**src/rtl/rotary_enc.sv**
```systemverilog
// rotary_enc: debounced quadrature encoder step counter with a read-and-clear snapshot interface.
// Ports:
//   aclk        - system clock, rising edge
//   reset       - asynchronous, active-high reset
//   ck, dt      - encoder channels A/B, asynchronous, idle high
//   read_enable - level request to fetch and clear the accumulated steps
//   out         - signed net detent count since the previous read
//   out_valid   - high while out answers the current read_enable
module rotary_enc #(
  parameter int DEBOUNCE_CYCLES = 100000,
  parameter int COUNT_WIDTH = 8
) (
  input  logic                   aclk,
  input  logic                   reset,
  input  logic                   ck,
  input  logic                   dt,
  input  logic                   read_enable,
  output logic [COUNT_WIDTH-1:0] out,
  output logic                   out_valid
);
  localparam int CW = DEBOUNCE_CYCLES > 1 ? $clog2(DEBOUNCE_CYCLES) : 1;
  localparam logic [CW-1:0] CNT_MAX = CW'(DEBOUNCE_CYCLES - 1);
  localparam logic [COUNT_WIDTH-1:0] ACC_MAX = {1'b0, {(COUNT_WIDTH-1){1'b1}}};
  localparam logic [COUNT_WIDTH-1:0] ACC_MIN = {1'b1, {(COUNT_WIDTH-1){1'b0}}};
  localparam logic [COUNT_WIDTH-1:0] ONE = COUNT_WIDTH'(1);
  typedef enum logic {IDLE, HOLD} state_t;
  // bit 0 carries ck, bit 1 carries dt
  logic [1:0] r_s1, r_s2, r_db;
  logic [CW-1:0] r_cnt [2];
  logic r_ck_db_d;
  logic [COUNT_WIDTH-1:0] r_acc, w_acc_next;
  state_t r_state, w_state_next;
  logic w_snap, w_step, w_inc, w_dec;
  always_ff @(posedge aclk or posedge reset) begin
    if (reset) begin
      r_s1 <= '1;
      r_s2 <= '1;
      r_db <= '1;
      r_cnt <= '{default: '0};
    end else begin
      r_s1 <= {dt, ck};
      r_s2 <= r_s1;
      for (int i = 0; i < 2; i++) begin
        if (r_s2[i] == r_db[i]) r_cnt[i] <= '0;
        else if (r_cnt[i] == CNT_MAX) begin
          r_db[i] <= r_s2[i];
          r_cnt[i] <= '0;
        end else r_cnt[i] <= r_cnt[i] + 1'b1;
      end
    end
  end
  // a step is the cycle after debounced ck falls; direction from debounced dt
  always_comb begin
    w_step = r_ck_db_d & ~r_db[0];
    w_inc = w_step & r_db[1];
    w_dec = w_step & ~r_db[1];
  end
  always_comb begin
    w_snap = (r_state == IDLE) && read_enable;
    w_state_next = w_snap ? HOLD : (r_state == HOLD && !read_enable) ? IDLE : r_state;
  end
  // a step landing on the snapshot cycle seeds the cleared accumulator instead of being lost
  always_comb begin
    w_acc_next = w_snap ? (w_inc ? ONE : w_dec ? '1 : '0)
      : (w_inc && r_acc != ACC_MAX) ? r_acc + ONE
      : (w_dec && r_acc != ACC_MIN) ? r_acc - ONE
      : r_acc;
  end
  always_ff @(posedge aclk or posedge reset) begin
    if (reset) r_state <= IDLE;
    else r_state <= w_state_next;
  end
  always_ff @(posedge aclk or posedge reset) begin
    if (reset) begin
      r_ck_db_d <= 1'b1;
      r_acc <= '0;
      out <= '0;
    end else begin
      r_ck_db_d <= r_db[0];
      r_acc <= w_acc_next;
      if (w_snap) out <= r_acc;
    end
  end
  always_comb out_valid = (r_state == HOLD);
endmodule

```
**config.mk**
```make
export PLATFORM = asap7
export DESIGN_NAME = rotary_enc
export DESIGN_NICKNAME = d
export VERILOG_FILES = /design/src/rtl/rotary_enc.sv
export SDC_FILE = /design/constraint.sdc
export NUM_CORES = 1
export LEC_CHECK = 0
export BUFFER_PORTS_ARGS = -buffer_cell BUFx4_ASAP7_75t_R
export CAP_MARGIN = 20
export CORE_UTILIZATION = 30
export CORNER = BC
export DETAILED_ROUTE_END_ITERATION = 10
export PLACE_DENSITY = 0.49
export SYNTH_ARGS = -nofsm -noshare
export SYNTH_HDL_FRONTEND = slang
export SYNTH_SLANG_ARGS = --single-unit
```
**constraint.sdc**
```tcl
# times in ps, capacitances in fF
create_clock -name aclk -period 650 [get_ports aclk]
set_input_delay 130 -clock aclk [delete_from_list [all_inputs] [get_ports aclk]]
set_output_delay 130 -clock aclk [all_outputs]
set_load 3 [all_outputs]
```
Word-level counts from Yosys, hierarchy flattened

Cells that the tools add are included.

Bits in registers: 58
Bits of input ports: 5
Output and inout bits: 9
Word-level logic and storage cells: 48

$add $sub $neg: 4
Eq/ne operators: 6
Muxes and demuxes: 11
Bitwise logic cells: 8
Reductions and logical operators: 9

Operators by type and width:

| kind                                              | number |
|---|---|
| 2-to-1 mux 17 bit                                 | 4 |
| 2-to-1 mux 8 bit                                  | 5 |
| adder 17 x 1 -> 17 bit (second input constant)    | 2 |
| == test 17 bit (second input constant)            | 2 |
| adder 8 x 1 -> 8 bit (second input constant)      | 1 |
| != test 8 x 7 -> 1 bit (second input constant)    | 1 |
| != test 8 bit (second input constant)             | 1 |
| subtractor 8 x 1 -> 8 bit (second input constant) | 1 |
| inverter 1 bit                                    | 5 |
| logical AND 1 bit                                 | 4 |
| AND reduction 2 bit                               | 2 |
| AND 1 bit                                         | 3 |
| nonzero test 3 bit                                | 1 |
| == test 1 bit                                     | 2 |
| 2-to-1 mux 1 bit                                  | 2 |
| nonzero test 2 bit                                | 1 |
| zero test 1 bit                                   | 1 |

Logic depth before layout (Yosys ltp)

Gate-level depths: netlist (run 1).

Word-level depth: 7
Mapped depth: 7
Mapped depth without buffers: 6

Worst setup path before layout (run 1)

Ideal clock, no wire load.

Path kind: input to register
Start: input read_enable
End: register r_acc[3]
Library setup time: 14.8 ps
Arrival time: 248.2 ps
Required time: 635.2 ps
Setup slack: 387.1 ps
Stages on the path: 5
Path buffers: 0
Cells stage by stage: AND2x2 > AOI221x1 > INVx1 > OA22x2 > AND3x2

Word-level cells in the longest chain between the ends: 2
Elaborated cells between the ends (all ways): 3
Classes of those cells: mux: 1; reduce/logical: 2

RTL lines:

| what                                                                    | RTL line | RTL |
|---|---|---|
| from (decl)                                                             | 17       | `input logic read_enable,` |
| logical AND 1 bit (*)                                                   | 59       | `w_snap = (r_state == IDLE) && read_enable;` |
| nonzero test 3 bit (no line) / 2-to-1 mux 8 bit (equally long branches) | -        |  |
| to (signal assigned)                                                    | 80       | `r_acc <= w_acc_next;` |
| to (decl)                                                               | 31       | `logic [COUNT_WIDTH-1:0] r_acc, w_acc_next;` |

Every way passes the cells marked *; elsewhere a longest branch is shown, timed or not.
A chain may end at the register's enable or synchronous reset.

Worst setup path in the final report (run 1)

Same ends and word-level chain as after synthesis.

==> metrics.yaml, run 1 <==
relSlewSlack_pct: 34.4
clk_latency_ps: 46
m2_length_um: 303
slew_violations: 0
overflow: 0
power_density_mw_per_mm2: 5400
drt-initial-drc-count: 78
critPathLaunch: "read_enable"
hold_path.class: "flip-flop to flip-flop"
maxCapViolations: 0
grt_use_total_pct: 4.95
cts_setup_buffers: 0
seq_area_frac_synth_pct: 50.4
gp_congestion: 0.512
synth_area_per_cell_sq_um: 0.150
synth.distinct_cells: 36
drive_above_1_share_pct: 22.0
end_kind: "flip-flop"
m3RoutedLength_um: 371
rsz0062_at_grt: "false"
cts_tree: "done"
via_count: 2699
clock_sinks: 58
reg2reg_to: "r_acc[3]"
drc_errors: 0
synth_fa_ha_area_share_pct: 0
syn_area_sq_um: 43.6
max_freq_ghz: 3.53
worstSetupEndpoint: "r_acc[3]"
synth_xor_area_share_pct: 4.44
synthSimpleGateAreaFrac_pct: 26.2
grt_pass1_vias: 2637
wl_m4_um: 47
dieArea_sq_um: 198
hold_buffers: 0
synth_warnings: 1
postRouteAntennaNets: 0
die_y_um: 14.1
drt_wl_total_um: 734
area_growth_pct: 15.9
cts_resized: 0
start_kind: "input pin"
synth_area_leaders: "DFFASRHQNx1 50%, AND3x1 6.4%, NAND2x1 6.2%"
hold_viol: 0
pin_count: 14
row_count: 44
dp_hpwl_um: 510
avgViaCountPerCell: 5.97
synth_top_cell_by_area: "DFFASRHQNx1"
nets: 364
post-route-min-period_ps: 283
period_share_pct: 43.5
post_drt_wl_per_cell_um: 1.62
grt_pass1_wl_mm: 1.24
worstSetupPathType: "input pin to flip-flop"
initial_core_util_pct: 30.6
antenna_cells: 0
cts.htree.levels: 3
tightest_slew_ps: 210
arrival_ps: 314
rr_worst_depth: 6
p_leak_nw: 23.0
synth_compound_area_share_pct: 12.4
netlist_instances: 291
grt_start_max_net_pins: 59
status: "complete, no violations"
yosys_most_used_dff: "DFFASRHQNx1"
fin_setup_tns_ps: 0
peakVddDrop_mv: 1.25
clkTransAtPathRegs_ps: 14
synth_common_cells: "58 x DFFASRHQNx1, 37 x INVx1, 32 x AND3x1, 31 x NAND2x1, 13 x OR4x1"
skew_ps: 2.90
yosys.area.top_type_share_pct: 50.4
report.power.total_mw: 0.273
root_buffer: "BUFx4"
setup-violations-final: 0
ys_seq_elements: 58
fp.dieW_um: 14.1
rrSetupSlack_ps: 374
io_buffer_count: 13
fp.coreArea_sq_um: 142
r2r_start: "r_acc[4]"
firstDrtPassIters: 2
synth_comb_area_leader: "simple AND/OR/NAND/NOR gates"
async_flop_share_pct: 100
synth_most_common_cell: "DFFASRHQNx1"
cts_max_path_buffers: 2
path_max_fanout: 23
crit_required_ps: 682
cts_buffers: 9
-- area by class of cell --
cell class	count	area, sq um
sequential	58	22.0
tap	88	2.57
clock inverter	1	0.0875
inverter	37	1.63
fill	698	91.8
timing repair buffer	13	1.33
clock buffer	15	1.66
multi-input combinational	182	18.8
tie	58	2.54
-- through the flow --
stage	std cells	worst slack [ps]	hold slack, ps	util, %	cell area (sq um)
after floorplan	348	359	30.8	-	46.1
after global placement	436	321	31.5	34.3	48.8
after detailed placement	436	319	31.9	34.3	48.8
after CTS	452	367	30.1	35.5	50.6
after global routing	452	359	31.8	35.5	50.6
final	452	367	29.4	35.5	50.6
-- worst max-delay path, cell delays in order --
cell and delay (ps):
BUFx4 16, AND2x2 39, AOI221x1 43, INVx1 38, OA22x2 23, AND3x2 20
-- worst min-delay path by stage --
stage	slack (ps)	depth (start not counted)	endpoint	startpoint
after global placement	31	1	r_s2[0]	r_s1[0]
final	29	1	r_s2[1]	r_s1[1]
after detailed placement	32	1	r_s2[1]	r_s1[1]
after floorplan	31	1	r_s2[0]	r_s1[0]
after global routing	32	1	r_s2[1]	r_s1[1]
after CTS	30	1	r_s2[1]	r_s1[1]
-- registers in the layout, summed over array words and instances (netlist names) --
| signal | count |
|---|---|
| out | 8 |
| out_valid | 1 |
| r_acc | 8 |
| r_ck_db_d | 1 |
| r_cnt | 34 |
| r_db | 2 |
| r_s1 | 2 |
| r_s2 | 2 |
-- cells by family (layout without fill, tap and decap cells) --
kind of cell              after synthesis  count (layout)
AOI/OAI and AO/OA                      47              47
xor gates and xnor gates               12              12
buffers and inverters                  50              66
DFF                                    58              58
other                                   1              58
and+or+nand+nor                       123             123
-- per-layer routing --
| layer | up-vias | share of wire, % | track usage [%] |
|---|---|---|---|
| M1 | 1067 | - | - |
| M2 | 1543 | 41 | 10.5 |
| M3 | 75 | 51 | 9.90 |
| M4 | 14 | 6.4 | 2.51 |
| M5 | 0 | 1.5 | 1.33 |
| M6 | 0 | 0 | 0 |
| M7 | - | 0 | 0 |
-- report_power, final --
group | internal [mW] | switching, mW
Combinational | 0.0246 | 0.0267
Sequential | 0.102 | 0.0117
Clock | 0.0602 | 0.0479
-- cell usage in the layout (no fill, tap or decap), drive strengths merged, types with 3 or more instances in the layout --
cell type / netlist / routed
AOI22: 6 / 6
OA21: 12 / 12
AND3: 33 / 33
XNOR2: 6 / 6
AND2: 10 / 10
OAI21: 11 / 11
INV: 37 / 38
OR5: 5 / 5
AO21: 10 / 10
NAND2: 31 / 31
DFFASRHQN: 58 / 58
OR4: 13 / 13
OA211: 3 / 3
BUF: 13 / 28
XOR2: 6 / 6
OR2: 8 / 8
AND4: 5 / 5
OR3: 13 / 13
TIEHI: 1 / 58
Power figures use the tool's default switching activity.
==> inputs of run 2 (changes only) <==
==> constraint.sdc (replaced) <==
# times in ps, capacitances in fF
create_clock -name aclk -period 290 [get_ports aclk]
set_input_delay 58 -clock aclk [delete_from_list [all_inputs] [get_ports aclk]]
set_output_delay 58 -clock aclk [all_outputs]
set_load 3 [all_outputs]
==> metrics.yaml, run 2 (synthesized netlist as in run 1, its figures left out) <==
area_growth_pct: 17.7
postRouteAntennaNets: 0  # unchanged
top_regs: "r_cnt x34, out x8, r_acc x8"
die_y_um: 14.1  # unchanged
busiest_layer: "M2"
firstDrtPassIters: 3  # +1
pin_count: 14  # unchanged
status: "complete, no violations"
m3RoutedLength_um: 347  # -6.5%
io_buffer_count: 13  # unchanged
setup_ws_ps: 43.1  # -324 ps
dieArea_sq_um: 198  # unchanged
rsz0062_at_grt: "false"
nets: 372  # +2.2%
grt_pass1_wl_mm: 1.23  # -0.73%
post-route-min-period_ps: 247
tightest_slew_ps: 151  # -58.8 ps
grt_start_max_net_pins: 44  # -25%
end_kind: "flip-flop"
drive_above_1_share_pct: 23.7  # +1.7 points
grt.m3_usage_pct: 9.00  # -0.90 points
power_density_mw_per_mm2: 12200  # +130%
holdCritStartpoint: "dt"
avgViaCountPerCell: 6.13  # +2.6%
cts_tree: "done"
setup-violations-final: 0  # unchanged
path_max_fanout: 5  # -78%
wl_m4_um: 45  # -4.3%
max_freq_ghz: 4.05
fillers: 727  # +4.2%
cts_max_path_buffers: 2  # unchanged
start_kind: "flip-flop"
use_m2_pct: 11.5  # +0.95 points
initial_core_util_pct: 30.6  # unchanged
grt_pass1_vias: 2603  # -1.3%
fp.dieW_um: 14.1  # unchanged
fin_util_pct: 36.1  # +0.55 points
fin_setup_tns_ps: 0  # unchanged
peakVddDrop_mv: 2.40  # +91%
arrival_ps: 279  # -35 ps
period_share_pct: 85.1
hold_viol: 0  # unchanged
post_drt_wl_per_cell_um: 1.60  # -1.7%
fp.coreArea_sq_um: 142  # unchanged
grt_use_total_pct: 4.96  # +0.010 points
p_leak_nw: 23.8  # +3.5%
final_cell_mix: "58 x DFFASRHQNx1, 58 x TIEHIx1, 36 x INVx1"
clkTransAtPathRegs_ps: 15  # about the same
worstSetupPathType: "flip-flop to flip-flop"
clk_latency_ps: 46  # about the same
pre_cts_ws_ps: 45.9  # -273 ps
via_count: 2819  # +4.4%
stdcell_area_sq_um: 51.4  # +1.6%
overflow: 0  # unchanged
cts_resized: 0  # unchanged
drc_errors: 0  # unchanged
hold_buffers: 0  # unchanged
clock_sinks: 58  # unchanged
antenna_cells: 0  # unchanged
dp_hpwl_um: 512  # +0.51%
largest_reg_flops: 34  # unchanged
cts_buffers: 9  # unchanged
grtUsagem4_pct: 1.68  # -0.83 points
regMostFlops: "r_cnt"
root_buffer: "BUFx4"
ff_latch_area_sq_um: 22.0  # unchanged
relSlewSlack_pct: 52.8  # +18 points
r2r_start: "r_cnt[0]"
maxCapViolations: 0  # unchanged
slew_violations: 0  # unchanged
drt_wl_total_um: 734  # unchanged
m2_length_um: 320  # +5.6%
skew_ps: 2.65  # -0.245 ps
row_count: 44  # unchanged
multi_input_area_sq_um: 18.8  # unchanged
cts_setup_buffers: 0  # unchanged
crit_required_ps: 322  # -359 ps
gp_congestion: 0.543  # +6.0%
drt-initial-drc-count: 60  # -23%
critPathLaunch: "r_cnt[0]"
place_area_sq_um: 49.5  # +1.4%
cts.htree.levels: 3  # unchanged
hold_path.class: "input pin to flip-flop"
[run 2: path summary, 6_finish.rpt]
| kind | depth (start not counted) | endpoint | slack, ps |
|---|---|---|---|
| worst max-delay path | 6 | r_cnt[16] | 43 |
| worst min-delay path | 1 | r_s1[1] | 15 |
| worst max register to register | 6 | r_cnt[16] | 43 |
| worst min register to register | 1 | r_s2[1] | 31 |
| max in group asynchronous | 3 | r_acc[0] | 164 |
| min in group asynchronous | 2 | r_cnt[0] | 51 |
[run 2: critical path, cell delays in order, from the launching register on]
cell and delay, ps:
DFFASRHQNx1 54, OR5x1 36, OR4x1 38, OR4x1 38, OR3x1 26, XOR2x2 25
AND2x2 14
[run 2: through the flow]
step / std cells / power (mW) / hold WS, ps
after global placement: 444 / 0.383 / 31.3
final: 460 / 0.629 / 14.9
after CTS: 460 / 0.636 / 12.7
after detailed placement: 444 / 0.382 / 31.2
after floorplan: 348 / 0.359 / 30.8
after global routing: 460 / 0.654 / 10.4
[run 2: cell type report]
type	instances	share of cell area, %
clock buffers	15	3.43
flip-flops and latches	58	42.8
inverters	37	3.18
multi-input cells	182	36.6
well taps	88	5.00
tie cells	58	4.94
clock inverters	1	0.142
repair buffers	21	3.95
[run 2: per-layer routing]
metal  share of wire, %  vias to the layer above
M4                  6.1                       16
M6                    0                        0
M3                   47                      100
M5                  2.9                        0
M1                    -                     1082
M7                    0                        -
M2                   44                     1621
[run 2: power breakdown]
group	switching [mW]	internal, mW	leakage, nW
registers	0.0160	0.228	6.29
logic	0.0710	0.0608	16.0
clock network	0.107	0.145	1.43
==> inputs of run 3 (changes only) <==
--- a/config.mk
+++ b/config.mk
@@ -5,11 +5,13 @@
 export SDC_FILE = /design/constraint.sdc
 export NUM_CORES = 1
 export LEC_CHECK = 0
+export ABC_AREA = 1
 export BUFFER_PORTS_ARGS = -buffer_cell BUFx4_ASAP7_75t_R
 export CAP_MARGIN = 20
 export CORE_UTILIZATION = 30
 export CORNER = BC
 export DETAILED_ROUTE_END_ITERATION = 10
+export GPL_TIMING_DRIVEN = 0
 export PLACE_DENSITY = 0.49
 export SYNTH_ARGS = -nofsm -noshare
 export SYNTH_HDL_FRONTEND = slang
==> constraint.sdc (replaced) <==
# times in ps, capacitances in fF
create_clock -name aclk -period 270 [get_ports aclk]
set_input_delay 54 -clock aclk [delete_from_list [all_inputs] [get_ports aclk]]
set_output_delay 54 -clock aclk [all_outputs]
set_load 3 [all_outputs]
==> metrics.yaml, run 3 <==
hold_slack_ps: 11.1  # -3.75 ps
row_count: 47  # +6.8%
end_kind: "flip-flop"
synth_warnings: 1  # unchanged
dp_hpwl_um: 582  # +14%
async_flop_share_pct: 100  # unchanged
synth_area_per_cell_sq_um: 0.136  # -9.5%
post-route-min-period_ps: 248  # +0.705 ps
p_seq_share_pct: 33.5  # -5.3 points
worstSetupPathType: "flip-flop to flip-flop"
swShare_pct: 33.8  # +2.9 points
synth_fa_ha_area_share_pct: 0.267  # +0.27 points
firstDrtPassIters: 2  # -1
cts_buffers: 9  # unchanged
pin_count: 14  # unchanged
yosys_most_used_dff: "DFFASRHQNx1"
fin_cells: 543  # +18%
io_buffer_count: 13  # unchanged
drt-initial-drc-count: 45  # -25%
grt_pass1_wl_mm: 1.39  # +13%
stdcell_area_sq_um: 58.2  # +13%
p_leak_nw: 27.4  # +15%
fin_util_pct: 36.0  # -0.095 points
rrSetupSlack_ps: 22  # -21 ps
grt_use_total_pct: 5.09  # +0.12 points
hold_buffers: 0  # unchanged
seq_area_frac_synth_pct: 44.7  # -5.7 points
cts_resized: 0  # unchanged
nets: 450  # +21%
antenna_cells: 0  # unchanged
dieArea_sq_um: 219  # +11%
hold_viol: 0  # unchanged
internal_power_mw: 0.541  # +25%
yosys.area.top_type_share_pct: 44.7  # -5.7 points
synthSimpleGateAreaFrac_pct: 27.7  # +1.5 points
synth_compound_area_share_pct: 14.9  # +2.5 points
power_density_mw_per_mm2: 14100  # +15%
clkTransAtPathRegs_ps: 16  # about the same
comb_power_share_pct: 28.7  # +7.7 points
pre_cts_ws_ps: 24.6  # -21.2 ps
max_freq_ghz: 4.04  # -0.28%
cts_tree: "done"
skew_ps: 2.44  # -0.216 ps
root_buffer: "BUFx4"
fin_setup_tns_ps: 0  # unchanged
synth_most_common_cell: "INVx1"
crit_required_ps: 305  # -18 ps
syn_area_sq_um: 49.2  # +13%
postRouteAntennaNets: 0  # unchanged
grt_start_max_net_pins: 34  # -23%
power_switching_mw: 0.276  # +42%
synth_xor_area_share_pct: 3.91  # -0.53 points
ys_seq_elements: 58  # unchanged
fp.dieW_um: 14.8  # +5.3%
path_max_fanout: 9  # +4
worstSetupEndpoint: "r_acc[5]"
hold_path.class: "input pin to flip-flop"
report.power.total_mw: 0.818  # +30%
clock_sinks: 58  # unchanged
drc_errors: 0  # unchanged
setup-violations-final: 0  # unchanged
cts.htree.levels: 3  # unchanged
place_area_sq_um: 56.1  # +13%
top_regs: "r_cnt x34, out x8, r_acc x8"
synth.distinct_cells: 31  # -14%
dp_cells: 528  # +19%
gp_congestion: 0.503  # -7.4%
final_common_cell: "INVx1"
setup_ws_ps: 22.4  # -20.7 ps
rr_worst_depth: 11  # +5
overflow: 0  # unchanged
final_cell_mix: "63 x INVx1, 58 x DFFASRHQNx1, 58 x TIEHIx1"
synth_comb_area_leader: "simple AND/OR/NAND/NOR gates"
drive_above_1_share_pct: 21.4  # -2.3 points
die_y_um: 14.8  # +5.3%
status: "complete, no violations"
clk_latency_ps: 46  # about the same
cts_setup_buffers: 0  # unchanged
drt_wl_total_um: 810  # +10%
grt_pass1_vias: 2931  # +13%
cts_max_path_buffers: 2  # unchanged
rsz0062_at_grt: "false"
reg2reg_to: "r_acc[5]"
regMostFlops: "r_cnt"
maxCapViolations: 0  # unchanged
synth_area_leaders: "DFFASRHQNx1 45%, NOR2x1 6.9%, NAND2x1 6.2%"
peakVddDrop_mv: 2.58  # +7.8%
synth_common_cells: "64 x INVx1, 58 x DFFASRHQNx1, 39 x NOR2x1, 35 x NAND2x1, 25 x AO21x1"
initial_core_util_pct: 30.4  # -0.20 points
relSlewSlack_pct: 70.1  # +17 points
avgViaCountPerCell: 5.61  # -8.5%
largest_reg_flops: 34  # unchanged
via_count: 3045  # +8.0%
netlist_instances: 363  # +25%
arrival_ps: 282  # +3 ps
start_kind: "flip-flop"
period_share_pct: 91.7  # +6.6 points
post_drt_wl_per_cell_um: 1.49  # -6.5%
p_clk_share_pct: 37.8  # -2.4 points
tightest_slew_ps: 95.7  # -55.4 ps
synth_top_cell_by_area: "DFFASRHQNx1"
area_growth_pct: 18.2
critPathLaunch: "r_acc[4]"
r2r_start: "r_acc[4]"
slew_violations: 0  # unchanged
fp.coreArea_sq_um: 162  # +14%
-- run 3: changes by cell type after synthesis, sizes merged, moves of 7 or more --
| cell | change |
|---|---|
| OR3 | -12 |
| INV | +35 |
| AND3 | -13 |
| OR4 | -7 |
| AO21 | +15 |
| NOR2 | +42 |
| AOI21 | +18 |
-- run 3: routing by layer --
metal	up-vias	wire length [um]	GRT usage, %
M1	1246	-	-
M4	18	37	1.69
M6	0	0	0
M5	0	20	1.97
M7	-	0	0
M3	62	386	9.43
M2	1719	365	11.9
-- run 3: worst max-delay path, cell delays in order, from the launching register on --
cell         delay [ps]
DFFASRHQNx1          60
NOR2x1               18
NAND2x2               9
OAI21x1              32
XOR2x2               42
INVx4                 9
OAI21x1              11
AOI21x1              16
INVx2                 7
NAND2x1               8
NAND2x1               8
AOI21x1               9
-- run 3: power groups by stage --
stage / clock network [mW] / registers [mW] / logic, mW
after floorplan: 0 / 0.277 / 0.199
after global placement: 0 / 0.281 / 0.232
after detailed placement: 0 / 0.280 / 0.235
after CTS: 0.317 / 0.274 / 0.236
after global routing: 0.328 / 0.276 / 0.247
final: 0.309 / 0.274 / 0.234
-- run 3: worst min-delay path by stage --
stage	from	end	slack [ps]	cells after the start
4_1_cts	dt	r_s1[1]	9	1
2_1_floorplan	r_s1[0]	r_s2[0]	31	1
3_3_place_gp	r_s1[1]	r_s2[1]	31	1
6_report	ck	r_s1[0]	11	1
5_1_grt	dt	r_s1[1]	7	1
3_5_place_dp	r_s1[0]	r_s2[0]	31	1
-- run 3: logic make-up after synthesis --
| group | after synthesis |
|---|---|
| AO/OA/AOI/OAI | 69 |
| buffers and inverters | 81 |
| flip-flops | 58 |
| AND/OR/NAND/NOR | 141 |
| adder cells (fa/ha/maj) | 1 |
| XOR/XNOR | 12 |
| other | 1 |
-- run 3: cell type report --
class	count	area [sq um]
Buffer	9	0.889
Clock buffer	15	2.04
Fill cell	817	104
Inverter	72	3.31
Multi-Input combinational cell	223	23.0
Sequential cell	58	22.0
Tap cell	94	2.74
Tie cell	58	2.54
Timing Repair Buffer	14	1.65
